## config.mk

```make
export PLATFORM = ihp-sg13g2
export DESIGN_NAME = fetch_queue_flat
export DESIGN_NICKNAME = d
export VERILOG_FILES = /design/src/rtl/fetch_queue_if.sv /design/src/rtl/fetch_queue.sv /design/src/flat_wrapper.sv
export SDC_FILE = /design/constraint.sdc
export NUM_CORES = 1
export LEC_CHECK = 0
export ABC_AREA = 1
export BUFFER_PORTS_ARGS = -buffer_cell sg13g2_buf_2
export CELL_PAD_IN_SITES_DETAIL_PLACEMENT = 2
export CELL_PAD_IN_SITES_GLOBAL_PLACEMENT = 2
export CORE_UTILIZATION = 35
export CTS_BUF_LIST = sg13g2_buf_16
export DETAILED_ROUTE_END_ITERATION = 7
export PLACE_DENSITY_LB_ADDON = 0.1
export RECOVER_POWER = 100
export REMOVE_ABC_BUFFERS = 1
export SETUP_SLACK_MARGIN = 0.5
export SYNTH_ARGS = -nofsm -noshare
export SYNTH_HDL_FRONTEND = slang
export SYNTH_SLANG_ARGS = --single-unit
export TNS_END_PERCENT = 50
```

## constraint.sdc

```tcl
create_clock -name clk -period 2.4 [get_ports clk]
set_clock_uncertainty 0.1 [all_clocks]
set_input_delay 0.48 -clock clk [delete_from_list [all_inputs] [get_ports clk]]
set_output_delay 0.48 -clock clk [all_outputs]
set_load 0.01 [all_outputs]
```

## src/rtl/fetch_queue_if.sv

```systemverilog
// Fetch front-end buses: instruction-cache read port (0a stage) and the decode drain handshake.
// The master side is the fetch queue; the slave side is the cache plus decode.
interface fetch_queue_if;
  logic [31:0] ic__rd_addr_0a;
  logic        ic__rd_req_0a;
  logic        ic__rd_wait_0a;
  logic [31:0] ic__rd_data_0a;
  logic        fq_valid;
  logic        fq_ready;
  logic [31:0] fq_insn;
  logic [31:0] fq_pc;

  modport master (
    output ic__rd_addr_0a,
    output ic__rd_req_0a,
    input  ic__rd_wait_0a,
    input  ic__rd_data_0a,
    output fq_valid,
    input  fq_ready,
    output fq_insn,
    output fq_pc
  );

  modport slave (
    input  ic__rd_addr_0a,
    input  ic__rd_req_0a,
    output ic__rd_wait_0a,
    output ic__rd_data_0a,
    input  fq_valid,
    output fq_ready,
    input  fq_insn,
    input  fq_pc
  );
endinterface

```

## src/rtl/fetch_queue.sv

```systemverilog
// Instruction fetch front end: holds the fetch PC, reads one word per cycle from the I-cache and
// buffers {pc, insn} pairs in a small FIFO drained by decode; a redirect flushes and restarts fetch.
module fetch_queue #(
  parameter int          DEPTH    = 4,
  parameter logic [31:0] RESET_PC = 32'h0000_0000
) (
  input  logic          clk,
  input  logic          rst_b,
  input  logic          jmp,
  input  logic [31:0]   jmp_pc,
  fetch_queue_if.master bus
);

  localparam int PTR_W = $clog2(DEPTH);
  localparam int CNT_W = PTR_W + 1;
  localparam logic [CNT_W-1:0] CNT_FULL = CNT_W'(DEPTH);
  localparam logic [CNT_W-1:0] CNT_ONE  = CNT_W'(1);
  localparam logic [PTR_W-1:0] PTR_ONE  = PTR_W'(1);

  logic [31:0]      pc;
  logic [CNT_W-1:0] count;
  logic [PTR_W-1:0] rd_ptr;
  logic [PTR_W-1:0] wr_ptr;
  logic [31:0]      pc_mem   [DEPTH];
  logic [31:0]      insn_mem [DEPTH];

  logic req;
  logic push;
  logic pop;
  logic head_vld;

  // Request is built only from registered state, jmp and reset, so decode backpressure never
  // reaches the cache address path.
  always_comb begin
    req      = rst_b && !jmp && (count != CNT_FULL);
    push     = req && !bus.ic__rd_wait_0a;
    head_vld = (count != '0) && !jmp;
    pop      = head_vld && bus.fq_ready;
  end

  assign bus.ic__rd_req_0a  = req;
  assign bus.ic__rd_addr_0a = pc;
  assign bus.fq_valid       = head_vld;
  assign bus.fq_insn        = head_vld ? insn_mem[rd_ptr] : '0;
  assign bus.fq_pc          = head_vld ? pc_mem[rd_ptr]   : '0;

  always_ff @(posedge clk or negedge rst_b) begin
    if (!rst_b) begin
      pc     <= RESET_PC;
      count  <= '0;
      rd_ptr <= '0;
      wr_ptr <= '0;
    end else if (jmp) begin
      pc     <= jmp_pc & 32'hFFFF_FFFC;
      count  <= '0;
      rd_ptr <= '0;
      wr_ptr <= '0;
    end else begin
      if (push) begin
        pc     <= pc + 32'd4;
        wr_ptr <= wr_ptr + PTR_ONE;
      end
      if (pop) begin
        rd_ptr <= rd_ptr + PTR_ONE;
      end
      case ({push, pop})
        2'b10:   count <= count + CNT_ONE;
        2'b01:   count <= count - CNT_ONE;
        default: count <= count;
      endcase
    end
  end

  // Storage holds data only; entries beyond count are never presented, so no reset is needed.
  always_ff @(posedge clk) begin
    if (push) begin
      pc_mem[wr_ptr]   <= pc;
      insn_mem[wr_ptr] <= bus.ic__rd_data_0a;
    end
  end

endmodule
```

## src/flat_wrapper.sv

```systemverilog
// flat-port wrapper written by rule: the top's interface ports become plain ports
module fetch_queue_flat 
#(
  parameter int          DEPTH    = 4,
  parameter logic [31:0] RESET_PC = 32'h0000_0000
)
  (clk, rst_b, jmp, jmp_pc, bus_ic__rd_addr_0a, bus_ic__rd_req_0a, bus_ic__rd_wait_0a, bus_ic__rd_data_0a, bus_fq_valid, bus_fq_ready, bus_fq_insn, bus_fq_pc);
  fetch_queue_if bus_i ();
  input  logic clk;
  input  logic rst_b;
  input  logic jmp;
  input  logic [31:0] jmp_pc;
  output wire logic [$bits(bus_i.ic__rd_addr_0a)-1:0] bus_ic__rd_addr_0a;
  output wire logic [$bits(bus_i.ic__rd_req_0a)-1:0] bus_ic__rd_req_0a;
  input wire logic [$bits(bus_i.ic__rd_wait_0a)-1:0] bus_ic__rd_wait_0a;
  input wire logic [$bits(bus_i.ic__rd_data_0a)-1:0] bus_ic__rd_data_0a;
  output wire logic [$bits(bus_i.fq_valid)-1:0] bus_fq_valid;
  input wire logic [$bits(bus_i.fq_ready)-1:0] bus_fq_ready;
  output wire logic [$bits(bus_i.fq_insn)-1:0] bus_fq_insn;
  output wire logic [$bits(bus_i.fq_pc)-1:0] bus_fq_pc;
  assign bus_ic__rd_addr_0a = bus_i.ic__rd_addr_0a;
  assign bus_ic__rd_req_0a = bus_i.ic__rd_req_0a;
  assign bus_i.ic__rd_wait_0a = bus_ic__rd_wait_0a;
  assign bus_i.ic__rd_data_0a = bus_ic__rd_data_0a;
  assign bus_fq_valid = bus_i.fq_valid;
  assign bus_i.fq_ready = bus_fq_ready;
  assign bus_fq_insn = bus_i.fq_insn;
  assign bus_fq_pc = bus_i.fq_pc;
  fetch_queue #(.DEPTH(DEPTH), .RESET_PC(RESET_PC)) u_core (.clk(clk), .rst_b(rst_b), .jmp(jmp), .jmp_pc(jmp_pc), .bus(bus_i));
endmodule
```

# Word level (Yosys, flattened, before mapping)
# Memories as Yosys holds them, arrays and structs flattened.
# Index checks and enable logic that the tools add are counted.
# Widths: inputs -> output; s select.
[totals]
in_bits = 69
out_inout_bits = 98
register_bits = 39
ramBits = 256
elab_cells = 37
n_memories = 2
[mem_list]
columns = ["name", "depth", "width", "read_ports", "rd_clocked_by_memory_dff", "wr", "line_no", "source"]
rows = [
  ["u_core.insn_mem", 4, 32, 1, 0, 1, "fetch_queue.sv:25", "logic [31:0] insn_mem [DEPTH];"],
  ["u_core.pc_mem", 4, 32, 1, 0, 1, "fetch_queue.sv:24", "logic [31:0] pc_mem [DEPTH];"],
]
[op_classes]
n_reduce_logical = 11
mux = 12
n_addsub = 5
n_eq_ne = 3
[ops]
columns = ["op", "count"]
rows = [
  ["$mux 32", 4],
  ["$add 32x3->32 const B", 1],
  ["$mux 2", 4],
  ["$pmux 3 s2", 1],
  ["$reduce_bool 3->1", 2],
  ["$logic_and 1x1->1", 5],
  ["$add 2x1->2 const B", 2],
  ["$reduce_bool 2->1", 2],
  ["$add 3x1->3 const B", 1],
  ["$mux 3", 1],
  ["$ne 3x3->1 const B", 1],
  ["$sub 3x1->3 const B", 1],
  ["$eq 2x1->1 const B", 1],
  ["$eq 2x2->1 const B", 1],
  ["$logic_not 1->1", 2],
  ["$mux 1", 2],
]

# Logic depth before layout (Yosys ltp)
# Gate-level depths: netlist (run 1).
[depth]
ltp_word = 7
mapped_depth = 16
depth_no_buf = 16

# Worst setup path before layout (run 1)
# No wires, ideal clock.
[synth_timing]
path_kind = "register -> register"
startpoint = "reg u_core.pc[2], in the netlist u_core.bus.ic__rd_addr_0a[2]"
endpoint = "reg u_core.pc[31], in the netlist u_core.bus.ic__rd_addr_0a[31]"
slack_ns = -0.127
path_buffers = 0
stages_incl_launch_ff = 17
arrival_ns = 2.309
t_required_ns = 2.181
period_less_slack_ns = 2.527
setup_ns = 0.119
path_cell_list = "dfrbpq_1 -> nand2_2 -> nor3_2 -> nand4_1 -> nor3_2 -> nand4_1 -> nor3_2 -> nand4_1 -> nor3_2 -> nand3_1 -> nor3_2 -> nand3_1 -> nor3_2 -> nand2_2 -> nand2_2 -> nand3_1 -> nand2_1"
[synth_via]
elab_chain_cells = 3
[synth_lines]
columns = ["element", "line_no", "source"]
rows = [
  ["start, declared", "fetch_queue.sv:20", "logic [31:0] pc;"],
  ["start signal, assigned", "fetch_queue.sv:54", "pc <= jmp_pc & 32'hFFFF_FFFC;"],
  ["start signal, assigned", "fetch_queue.sv:60", "pc <= pc + 32'd4;"],
  ["$add 32x3->32", "fetch_queue.sv:60", ""],
  ["$mux 32", "fetch_queue.sv:59", "if (push) begin"],
  ["$mux 32", "fetch_queue.sv:53", "end else if (jmp) begin"],
]
# Every way passes these cells. The select of a mux whose other input is x is not followed.
# A chain may end at the register's enable or synchronous reset.

# Worst setup path after layout (run 1)
[layout_timing]
startpoint = "reg u_core.pc[2], in the netlist u_core.bus.ic__rd_addr_0a[2]"
endpoint = "reg u_core.pc[30], in the netlist u_core.bus.ic__rd_addr_0a[30]"
# Same word-level chain as after synthesis.

==> results of run 1 <==
-- how the worst min path moves through the flow --
| stage | start | endpoint | slack, ns |
|---|---|---|---|
| 3_3_place_gp | u_core.pc_mem[0][24] | u_core.pc_mem[0][24] | 0.17 |
| 2_1_floorplan | u_core.rd_ptr[1] | u_core.rd_ptr[1] | 0.16 |
| 3_5_place_dp | u_core.insn_mem[1][20] | u_core.insn_mem[1][20] | 0.18 |
| 5_1_grt | u_core.insn_mem[0][9] | u_core.insn_mem[0][9] | 0.20 |
| 6_report | u_core.insn_mem[1][20] | u_core.insn_mem[1][20] | 0.18 |
| 4_1_cts | u_core.insn_mem[1][2] | u_core.insn_mem[1][2] | 0.19 |
-- sequential cells by signal (all words and copies together), names as in the netlist --
name / cells
u_core.bus.ic__rd_addr_0a: 30
u_core.wr_ptr: 2
u_core.count: 3
u_core.insn_mem: 128
u_core.pc_mem: 120
u_core.rd_ptr: 2
-- layout by cell type, fill, tap and decap left out, types with 10 or more instances in the layout --
master,n
a21oi_1,113
a21oi_2,84
a22oi_1,27
buf_1,177
buf_16,90
buf_2,196
buf_4,21
buf_8,21
dfrbpq_1,277
inv_1,132
nand2_1,211
nand2_2,10
nand2b_1,128
nand3_1,80
nor2_1,71
o21ai_1,276
tiehi,248
xnor2_1,12
-- layer usage --
| layer | track usage (%) | up-vias | part of all wire [%] |
|---|---|---|---|
| Metal2 | 21.15 | 5547 | 56 |
| Metal1 | - | 6489 | - |
| Metal4 | 0 | 0 | 0.35 |
| Metal5 | 0 | - | 0 |
| Metal3 | 14.50 | 41 | 44 |
-- report_power, final --
| group | switching [mW] | internal (mW) |
|---|---|---|
| clock network | 1.52 | 2.97 |
| logic | 2.07 | 2.22 |
| registers | 0.316 | 7.62 |
-- cell type report --
type | instances | share of cell area, %
multi-input cells | 1034 | 27.95
clock inverters | 1 | 0.03191
clock buffers | 49 | 6.515
inverters | 141 | 2.409
flip-flops and latches | 285 | 40.96
tie cells | 252 | 5.361
repair buffers | 456 | 16.77
-- per-stage QoR --
step                hold WS (ns)  total power [mW]  cell area, sq um  utilization, %  std cells
floorplan                 0.1642             9.644             25600               -       1712
global placement          0.1749             10.66             28720           41.56       2087
detailed placement        0.1787             10.79             28740           41.59       2089
CTS                       0.1868             15.76             32010           46.31       2186
global route              0.2004             17.45             34120           49.37       2218
finish                    0.1829             16.72             34120           49.37       2218
-- tightest hold or removal path, delay by kind of cell (launching register included) --
| kind | cells | cell delay (ns) |
|---|---|---|
| AO/OA/AOI/OAI | 1 | 0.04 |
| flip-flops | 1 | 0.17 |
| AND/OR/NAND/NOR | 1 | 0.04 |
-- repair_timing --
item / 4_1_cts / 5_1_grt
hold endpoints to repair: 0 / 0
gates resized for setup: 119 / 231
setup buffers: 47 / 32
setup endpoints to repair: 74 / 182
pin swaps: 17 / 90
-- cell families after synthesis --
kind of cell	share of synthesized area, %
xor+xnor	0.7069
buf+inv	6.620
simple gates	17.24
flops	56.66
compound gates	18.71
other cells	0.05891
==> results.yml, run 1 <==
status:
  status: "finished with violations"
  violations: "setup timing"
setup_path:
  path_max_fanout: 3
  endpoint: "u_core.bus.ic__rd_addr_0a[30]"
  reg2reg_slack_ns: -0.08
  cp_num_buf_inv: 4
  r2r-start: "u_core.bus.ic__rd_addr_0a[2]"
  slowest_stage: "dfrbpq_2"
  critical_path.top_delay_family: "simple AND/OR/NAND/NOR gates"
  startpoint_type: "register"
  setup.worst_path.start: "u_core.bus.ic__rd_addr_0a[2]"
  path_cells: "nand2_2 -> nor3_2 -> nand4_1 -> nor3_2 -> nand4_1 -> buf_2 -> nor3_2 -> nand4_1 -> nor3_2 -> buf_1 -> nand3_1 -> nor3_2 -> nand3_1 -> buf_4 -> nor3_2 -> buf_1 -> nor2_2 -> o21ai_1"
  max_stage_delay_ns: 0.19
  cp.arrival_ns: 2.52
  reg2reg_depth: 18
  crit_path_end_kind: "register"
  required_ns: 2.44
  critPathMostFrequentCell: "nor3_2"
  cp.depth: 18
  r2r-end: "u_core.bus.ic__rd_addr_0a[30]"
  critPathKind: "reg2reg"
sta:
  clock.fmax_ghz: 0.4032
  slew_headroom_pct: 89.11
  setup_violations: 6
  fanout_violations: 0
  hold_violations: 0
  maxSlewViolCount: 0
  setup_ws_ns: -0.08012
  period_minus_slack_ns: 2.480
  worst_pin_slew_ns: 0.2729
  tns_ns: -0.2888
  rsz0062_at_grt: "true"
  period_share_pct: 103.3
routing:
  vias_per_cell: 5.445
  postRouteAntennaNets: 0
  wirelength_metal2_mm: 34.92
  vias: 12080
  wl_metal4_microns: 218
  wl_metal3_mm: 27.45
  drt-total-wl_mm: 62.59
  post_drt_wl_per_cell_microns: 28.22
  drc: 0
  drt_iter0_markers: 434
  firstDrtPassIters: 4
global_route:
  grt_overflow: 0
  grt_usage_pct: 8.764
  grt_pass1_wl_mm: 94.69
  grt_pass1_vias: 13690
  antenna_found_initial: 0
  grt_max_degree: 9
clock_network:
  cts-htree-levels: 3
  cts_root_buf: "buf_16"
  path_clk_slew_ns: 0.02
  clk_path_buf_depth: 3
  cts_tree: "done"
  cts_hold_buf: 0
  insertion_delay_ns: 0.27
  cts.sinks: 285
  cts_buffers: 45
die:
  pin_count: 167
  core_sq_um: 69110
  die_w_microns: 300.3
  n_tap_cell: 0
  core.rowCount: 69
  die_y_microns: 300.3
  dieArea_sq_um: 90200
  start_util_pct: 35.66
synthesis:
  synth_top_area_cell: "dfrbpq_1"
  yosys-top-cells-area: "dfrbpq_1, o21ai_1, a21oi_1"
  synth.distinct_cells: 23
  synth_flop_cell: "dfrbpq_1"
  netlist_area_sq_um: 24640
  synth_top_area_share_pct: 56.66
  netlist_instances: 1580
  synthTopCellsByCount: "dfrbpq_1, o21ai_1, nand2_1"
  synth.most_common_cell: "dfrbpq_1"
  yosysSeqAreaShare_pct: 56.66
  yosys_warnings: 1
  ys_ff_latch: 285
  syn_area_per_cell_sq_um: 15.60
placed_design:
  dp_slack_ns: -0.05269
  dpl.hpwl_mm: 45.46
  place.port_buffers: 160
  gp_congestion: 0.5230
min_path:
  hp-class: "reg2reg"
  min_path_cells: 2
layout:
  multi_input_area_sq_um: 9535
  nNetsFinal: 2284
  syn2layout_area_growth_pct: 38.46
  antenna_cells: 0
  fillCellCount: 4387
  seq_area_sq_um: 13980
  drive_gt1_share_pct: 20.38
power:
  powerDensity_nw_per_um2: 490.1
  ir_drop_mv: 10.70
  leakagePower_nw: 2379
run:
  cap_violations: 0
No activity file was read; power rests on OpenSTA's default activity.
==> inputs of run 2 (changes only) <==
--- a/config.mk
+++ b/config.mk
@@ -9,13 +9,13 @@
 export BUFFER_PORTS_ARGS = -buffer_cell sg13g2_buf_2
 export CELL_PAD_IN_SITES_DETAIL_PLACEMENT = 2
 export CELL_PAD_IN_SITES_GLOBAL_PLACEMENT = 2
-export CORE_UTILIZATION = 35
+export CORE_UTILIZATION = 38
 export CTS_BUF_LIST = sg13g2_buf_16
 export DETAILED_ROUTE_END_ITERATION = 7
 export PLACE_DENSITY_LB_ADDON = 0.1
 export RECOVER_POWER = 100
 export REMOVE_ABC_BUFFERS = 1
-export SETUP_SLACK_MARGIN = 0.5
+export SETUP_SLACK_MARGIN = 0.15
 export SYNTH_ARGS = -nofsm -noshare
 export SYNTH_HDL_FRONTEND = slang
 export SYNTH_SLANG_ARGS = --single-unit
==> constraint.sdc (replaced) <==
create_clock -name clk -period 2.5 [get_ports clk]
set_clock_uncertainty 0.1 [all_clocks]
set_input_delay 0.5 -clock clk [delete_from_list [all_inputs] [get_ports clk]]
set_output_delay 0.5 -clock clk [all_outputs]
set_load 0.01 [all_outputs]
==> run 2 against run 1 <==
The flow still finishes with violations (setup timing). Die area fell by 7.0%. Cell count shrank 1.4%. Non-clock buffer count fell by 30. Maximum frequency decreased by 15%. Count of clock-buffer cells in the layout is the same. First-iteration DRC count grew 19%. Design area down 8.1%. Critical path type unchanged. Largest cell class unchanged. Highest routed layer unchanged.
==> results.yml, run 2 (synthesis gave the netlist of run 1 again) <==
setup_path:
  slowest_stage: "dfrbpq_2"
  path_max_fanout: 3
  critPathMostFrequentCell: "buf_1"
  critPathKind: "reg2reg"
  cp.arrival_ns: 2.97
  startpoint_type: "register"
  required_ns: 2.55
  crit_path_end_kind: "register"
  max_stage_delay_ns: 0.19
layout:
  finalNonFillerCells: 2188
  finish.utilization_pct: 49.51
  final_common_cell: "dfrbpq_1"
  layout_common_cells: "dfrbpq_1, o21ai_1, buf_1"
  syn2layout_area_growth_pct: 27.29
  regMostFlops: "u_core.insn_mem"
  largest_register_ffs: 128
  drive_gt1_share_pct: 10.79
  nNetsFinal: 2254
  antenna_cells: 0
die:
  die_w_microns: 289.7
  core_sq_um: 63350
  dieArea_sq_um: 83900
  start_util_pct: 38.90
  pin_count: 167
  die_y_microns: 289.7
  core.rowCount: 66
  n_tap_cell: 0
routing:
  drt-total-wl_mm: 61.78
  post_drt_wl_per_cell_microns: 28.24
  firstDrtPassIters: 4
  postRouteAntennaNets: 0
  vias_per_cell: 5.541
  drc: 0
  vias: 12120
  drt_iter0_markers: 516
global_route:
  grt_overflow: 0
  antenna_found_initial: 0
  grt_pass1_wl_mm: 95.75
  grt_usage_pct: 9.538
  grt_pass1_vias: 13650
  grt_max_degree: 9
sta:
  setup_ws_ns: -0.4282
  rsz0062_at_grt: "true"
  worst_pin_slew_ns: 0.4663
  hold_violations: 0
  maxSlewViolCount: 0
  period_share_pct: 117.1
  fanout_violations: 0
  clock.fmax_ghz: 0.3415
  setup_violations: 11
  period_minus_slack_ns: 2.928
  slew_headroom_pct: 81.40
  holdWs_ns: 0.1842
status:
  status: "finished with violations"
  violations: "setup timing"
placed_design:
  place.port_buffers: 160
  gp_congestion: 0.5283
  dp_slack_ns: -0.1153
  post-place-cells: 2087
  dpl.hpwl_mm: 45.59
run:
  cap_violations: 0
clock_network:
  insertion_delay_ns: 0.27
  clk_path_buf_depth: 3
  cts-htree-levels: 3
  cts.sinks: 285
  cts_root_buf: "buf_16"
  cts_buffers: 45
  path_clk_slew_ns: 0.03
  cts_tree: "done"
power:
  ir_drop_mv: 7.054
  leakagePower_nw: 2105
  powerDensity_nw_per_um2: 467.1
min_path:
  hp-class: "reg2reg"
-- run 2: cell types whose count changed in the layout (fill, tap and decap cells not counted), sizes merged --
cell / change
buf: -30
-- run 2: layout make-up --
type | instances | area [sq um]
Sequential cell | 285 | 13970
Fill cell | 4170 | 31980
Clock buffer | 49 | 2223
Tie cell | 252 | 1829
Inverter | 141 | 785.6
Multi-Input combinational cell | 1034 | 9052
Timing Repair Buffer | 426 | 3496
Clock inverter | 1 | 10.89
-- run 2: power by group --
part / switching [mW] / internal (mW)
Combinational: 1.66 / 1.07
Sequential: 0.306 / 7.31
Clock: 1.45 / 2.85
-- run 2: timing repair --
action                     CTS  global route
setup endpoints to repair   31            59
hold buffers                 0             0
setup buffers               38            13
resized for setup           14            26
pin swaps                    8            11
-- run 2: worst max-delay path: cells and delay by family, from the launching register on --
family / cells / cell delay [ns]
compound gates: 1 / 0.10
buf+inv: 26 / 1.85
flops: 1 / 0.19
simple gates: 5 / 0.57
-- run 2: path summary, 6_finish.rpt --
path                                         startpoint                             to  slack, ns  depth (start not counted)
setup / recovery           u_core.bus.ic__rd_addr_0a[2]  u_core.bus.ic__rd_addr_0a[10]      -0.43                         32
min in group asynchronous                         rst_b  u_core.bus.ic__rd_addr_0a[28]       0.46                          1
hold reg to reg                    u_core.pc_mem[1][14]           u_core.pc_mem[1][14]       0.18                          2
hold / removal                     u_core.pc_mem[1][14]           u_core.pc_mem[1][14]       0.18                          2
max in group asynchronous                         rst_b  u_core.bus.ic__rd_addr_0a[12]       1.24                          3
setup reg to reg           u_core.bus.ic__rd_addr_0a[2]  u_core.bus.ic__rd_addr_0a[10]      -0.43                         32
-- run 2: metal layers --
| metal | wire, microns | part of all wire, % | track usage, % | up-vias |
|---|---|---|---|---|
| Metal5 | 0 | 0 | 0 | - |
| Metal4 | 645 | 1.0 | 0.06629 | 0 |
| Metal3 | 26420 | 43 | 14.80 | 76 |
| Metal2 | 34710 | 56 | 24.25 | 5621 |
| Metal1 | - | - | - | 6426 |
-- run 2: stage by stage --
step	cell area (sq um)	total power, mW	setup TNS (ns)
after floorplan	25600	9.258	-620.80
after global placement	28710	10.24	0
after detailed placement	28720	10.38	-0.3744
after CTS	31260	14.75	-0.05743
after global routing	31370	15.34	-4.613
final	31370	14.65	-2.813
==> inputs of run 3 (changes only) <==
--- a/config.mk
+++ b/config.mk
@@ -9,10 +9,10 @@
 export BUFFER_PORTS_ARGS = -buffer_cell sg13g2_buf_2
 export CELL_PAD_IN_SITES_DETAIL_PLACEMENT = 2
 export CELL_PAD_IN_SITES_GLOBAL_PLACEMENT = 2
-export CORE_UTILIZATION = 38
+export CORE_UTILIZATION = 35
 export CTS_BUF_LIST = sg13g2_buf_16
 export DETAILED_ROUTE_END_ITERATION = 7
-export PLACE_DENSITY_LB_ADDON = 0.1
+export PLACE_DENSITY = 0.81
 export RECOVER_POWER = 100
 export REMOVE_ABC_BUFFERS = 1
 export SETUP_SLACK_MARGIN = 0.15
==> run 3 against run 2 <==
The flow still finishes with violations (setup timing). Register-to-register slack improved by 0.43 ns. Critical path depth fell by 13. Non-clock buffer count is 17 lower. Largest power group unchanged. Cell count down 0.78%. Power is the same. Worst setup slack better by 0.43 ns. Worst hold slack improved by 0.0020 ns. Design area about the same. Combinational power about the same. Critical endpoint is now u_core.bus.ic__rd_addr_0a[31]. Sequential power barely moved. Sequential share of layout area about the same. Global-route usage fell by 0.77 points.
==> results.yml, run 3 (synthesis gave the netlist of run 1 again) <==
placed_design:
  place.port_buffers: 160
  gp_congestion: 0.5296
  dpl.hpwl_mm: 46.63
  dpl_cell_area_sq_um: 28660
layout:
  multi_input_area_sq_um: 9061
  antenna_cells: 0
  regMostFlops: "u_core.insn_mem"
  drive_gt1_share_pct: 12.34
  stdcell_area_sq_um: 31380
  syn2layout_area_growth_pct: 27.34
  largest_register_ffs: 128
  finish.utilization_pct: 45.41
  nNetsFinal: 2237
  fillCellCount: 4591
  layout_common_cells: "dfrbpq_1, o21ai_1, tiehi"
  seq_area_sq_um: 13970
  final_common_cell: "dfrbpq_1"
die:
  n_tap_cell: 0
  core.rowCount: 69
  die_w_microns: 300.3
  dieArea_sq_um: 90200
  start_util_pct: 35.66
  core_sq_um: 69110
  die_y_microns: 300.3
  pin_count: 167
setup_path:
  startpoint_type: "register"
  cp_num_buf_inv: 3
  max_stage_delay_ns: 0.20
  path_cells: "nand2_2 -> nor3_2 -> nand4_1 -> nor3_2 -> nand4_1 -> buf_2 -> nor3_2 -> nand4_1 -> buf_2 -> nor3_2 -> nand3_1 -> nor3_2 -> nand3_1 -> buf_4 -> nor3_2 -> nand2_2 -> nand2_2 -> nand3_1 -> nand2_1"
  crit_path_end_kind: "register"
  critPathKind: "reg2reg"
  required_ns: 2.54
  critPathMostFrequentCell: "nor3_2"
  critical_path.top_delay_family: "simple AND/OR/NAND/NOR gates"
  cp.arrival_ns: 2.55
  path_max_fanout: 4
  slowest_stage: "nand4_1"
global_route:
  grt_pass1_vias: 13350
  antenna_found_initial: 0
  grt_overflow: 0
  grt_max_degree: 9
  grt_usage_pct: 8.772
  grt_pass1_wl_mm: 94.64
clock_network:
  cts_buffers: 45
  cts-htree-levels: 3
  path_clk_slew_ns: 0.03
  cts_tree: "done"
  cts_root_buf: "buf_16"
  cts_hold_buf: 0
  clk_path_buf_depth: 3
  cts.sinks: 285
  insertion_delay_ns: 0.26
routing:
  wl_metal3_mm: 26.68
  drt-total-wl_mm: 61.94
  vias_per_cell: 5.572
  vias: 12100
  wl_metal4_microns: 465
  drt_iter0_markers: 515
  wirelength_metal2_mm: 34.79
  drc: 0
  post_drt_wl_per_cell_microns: 28.53
  postRouteAntennaNets: 0
  firstDrtPassIters: 4
sta:
  setup_ws_ns: -0.001589
  slew_headroom_pct: 79.84
  worst_pin_slew_ns: 0.5054
  setup_violations: 1
  holdWs_ns: 0.1862
  rsz0062_at_grt: "true"
  tns_ns: -0.001589
  fanout_violations: 0
  period_minus_slack_ns: 2.502
  period_share_pct: 100.1
  maxSlewViolCount: 0
  hold_violations: 0
  clock.fmax_ghz: 0.3997
status:
  violations: "setup timing"
  status: "finished with violations"
power:
  ir_drop_mv: 27.05
  finalPower_mw: 14.65
  leakagePower_nw: 2476
  powerDensity_nw_per_um2: 466.9
min_path:
  hp-class: "reg2reg"
run:
  cap_violations: 0
[run 3: cell count changes in the layout (fill, tap and decap cells not counted), sizes merged]
cell  before  now
buf      475  458
[run 3: path summary, 6_finish.rpt]
path                            slack [ns]                            end                          from  cells past startpoint
worst max register to register      -0.002  u_core.bus.ic__rd_addr_0a[31]  u_core.bus.ic__rd_addr_0a[2]                     19
max in group asynchronous             1.03   u_core.bus.ic__rd_addr_0a[9]                         rst_b                      4
min in group asynchronous             0.46  u_core.bus.ic__rd_addr_0a[22]                         rst_b                      1
worst max-delay path                -0.002  u_core.bus.ic__rd_addr_0a[31]  u_core.bus.ic__rd_addr_0a[2]                     19
worst min register to register        0.19          u_core.insn_mem[2][8]         u_core.insn_mem[2][8]                      2
worst min-delay path                  0.19          u_core.insn_mem[2][8]         u_core.insn_mem[2][8]                      2
[run 3: metal layers]
metal | GRT usage (%) | part of all wire, % | vias up
Metal5 | 0 | 0 | -
Metal4 | 0.1086 | 0.75 | 0
Metal3 | 13.72 | 43 | 64
Metal2 | 22.05 | 56 | 5651
Metal1 | - | - | 6381
[run 3: report_power, final]
group / internal [mW] / total, mW / switching [mW]
Combinational: 1.07 / 2.72 / 1.65
Sequential: 7.31 / 7.62 / 0.311
Clock: 2.85 / 4.31 / 1.45
[run 3: worst register-to-register path: cells and delay by family (launching register included)]
family / cells / stage delay (ns)
flops: 1 / 0.18
simple gates: 16 / 1.73
buf+inv: 3 / 0.38
[run 3: layout make-up]
class / count / share of cell area, %
inverters: 141 / 2.533
clock buffers: 49 / 7.083
flip-flops and latches: 285 / 44.52
repair buffers: 409 / 11.12
clock inverters: 1 / 0.03469
tie cells: 252 / 5.829
multi-input cells: 1034 / 28.88
[run 3: metrics by stage]
stage,instances,setup slack (ns)
after floorplan,1712,-2.742
after global placement,2084,0.05022
after detailed placement,2084,-0.1129
after CTS,2162,0.06399
after global routing,2171,-0.1999
final,2171,-0.001589
[run 3: what timing repair did]
item / in CTS / in global routing
pin swaps: 8 / 13
setup buffers: 28 / 9
gates resized for setup: 5 / 39
endpoints found under the setup margin: 10 / 42
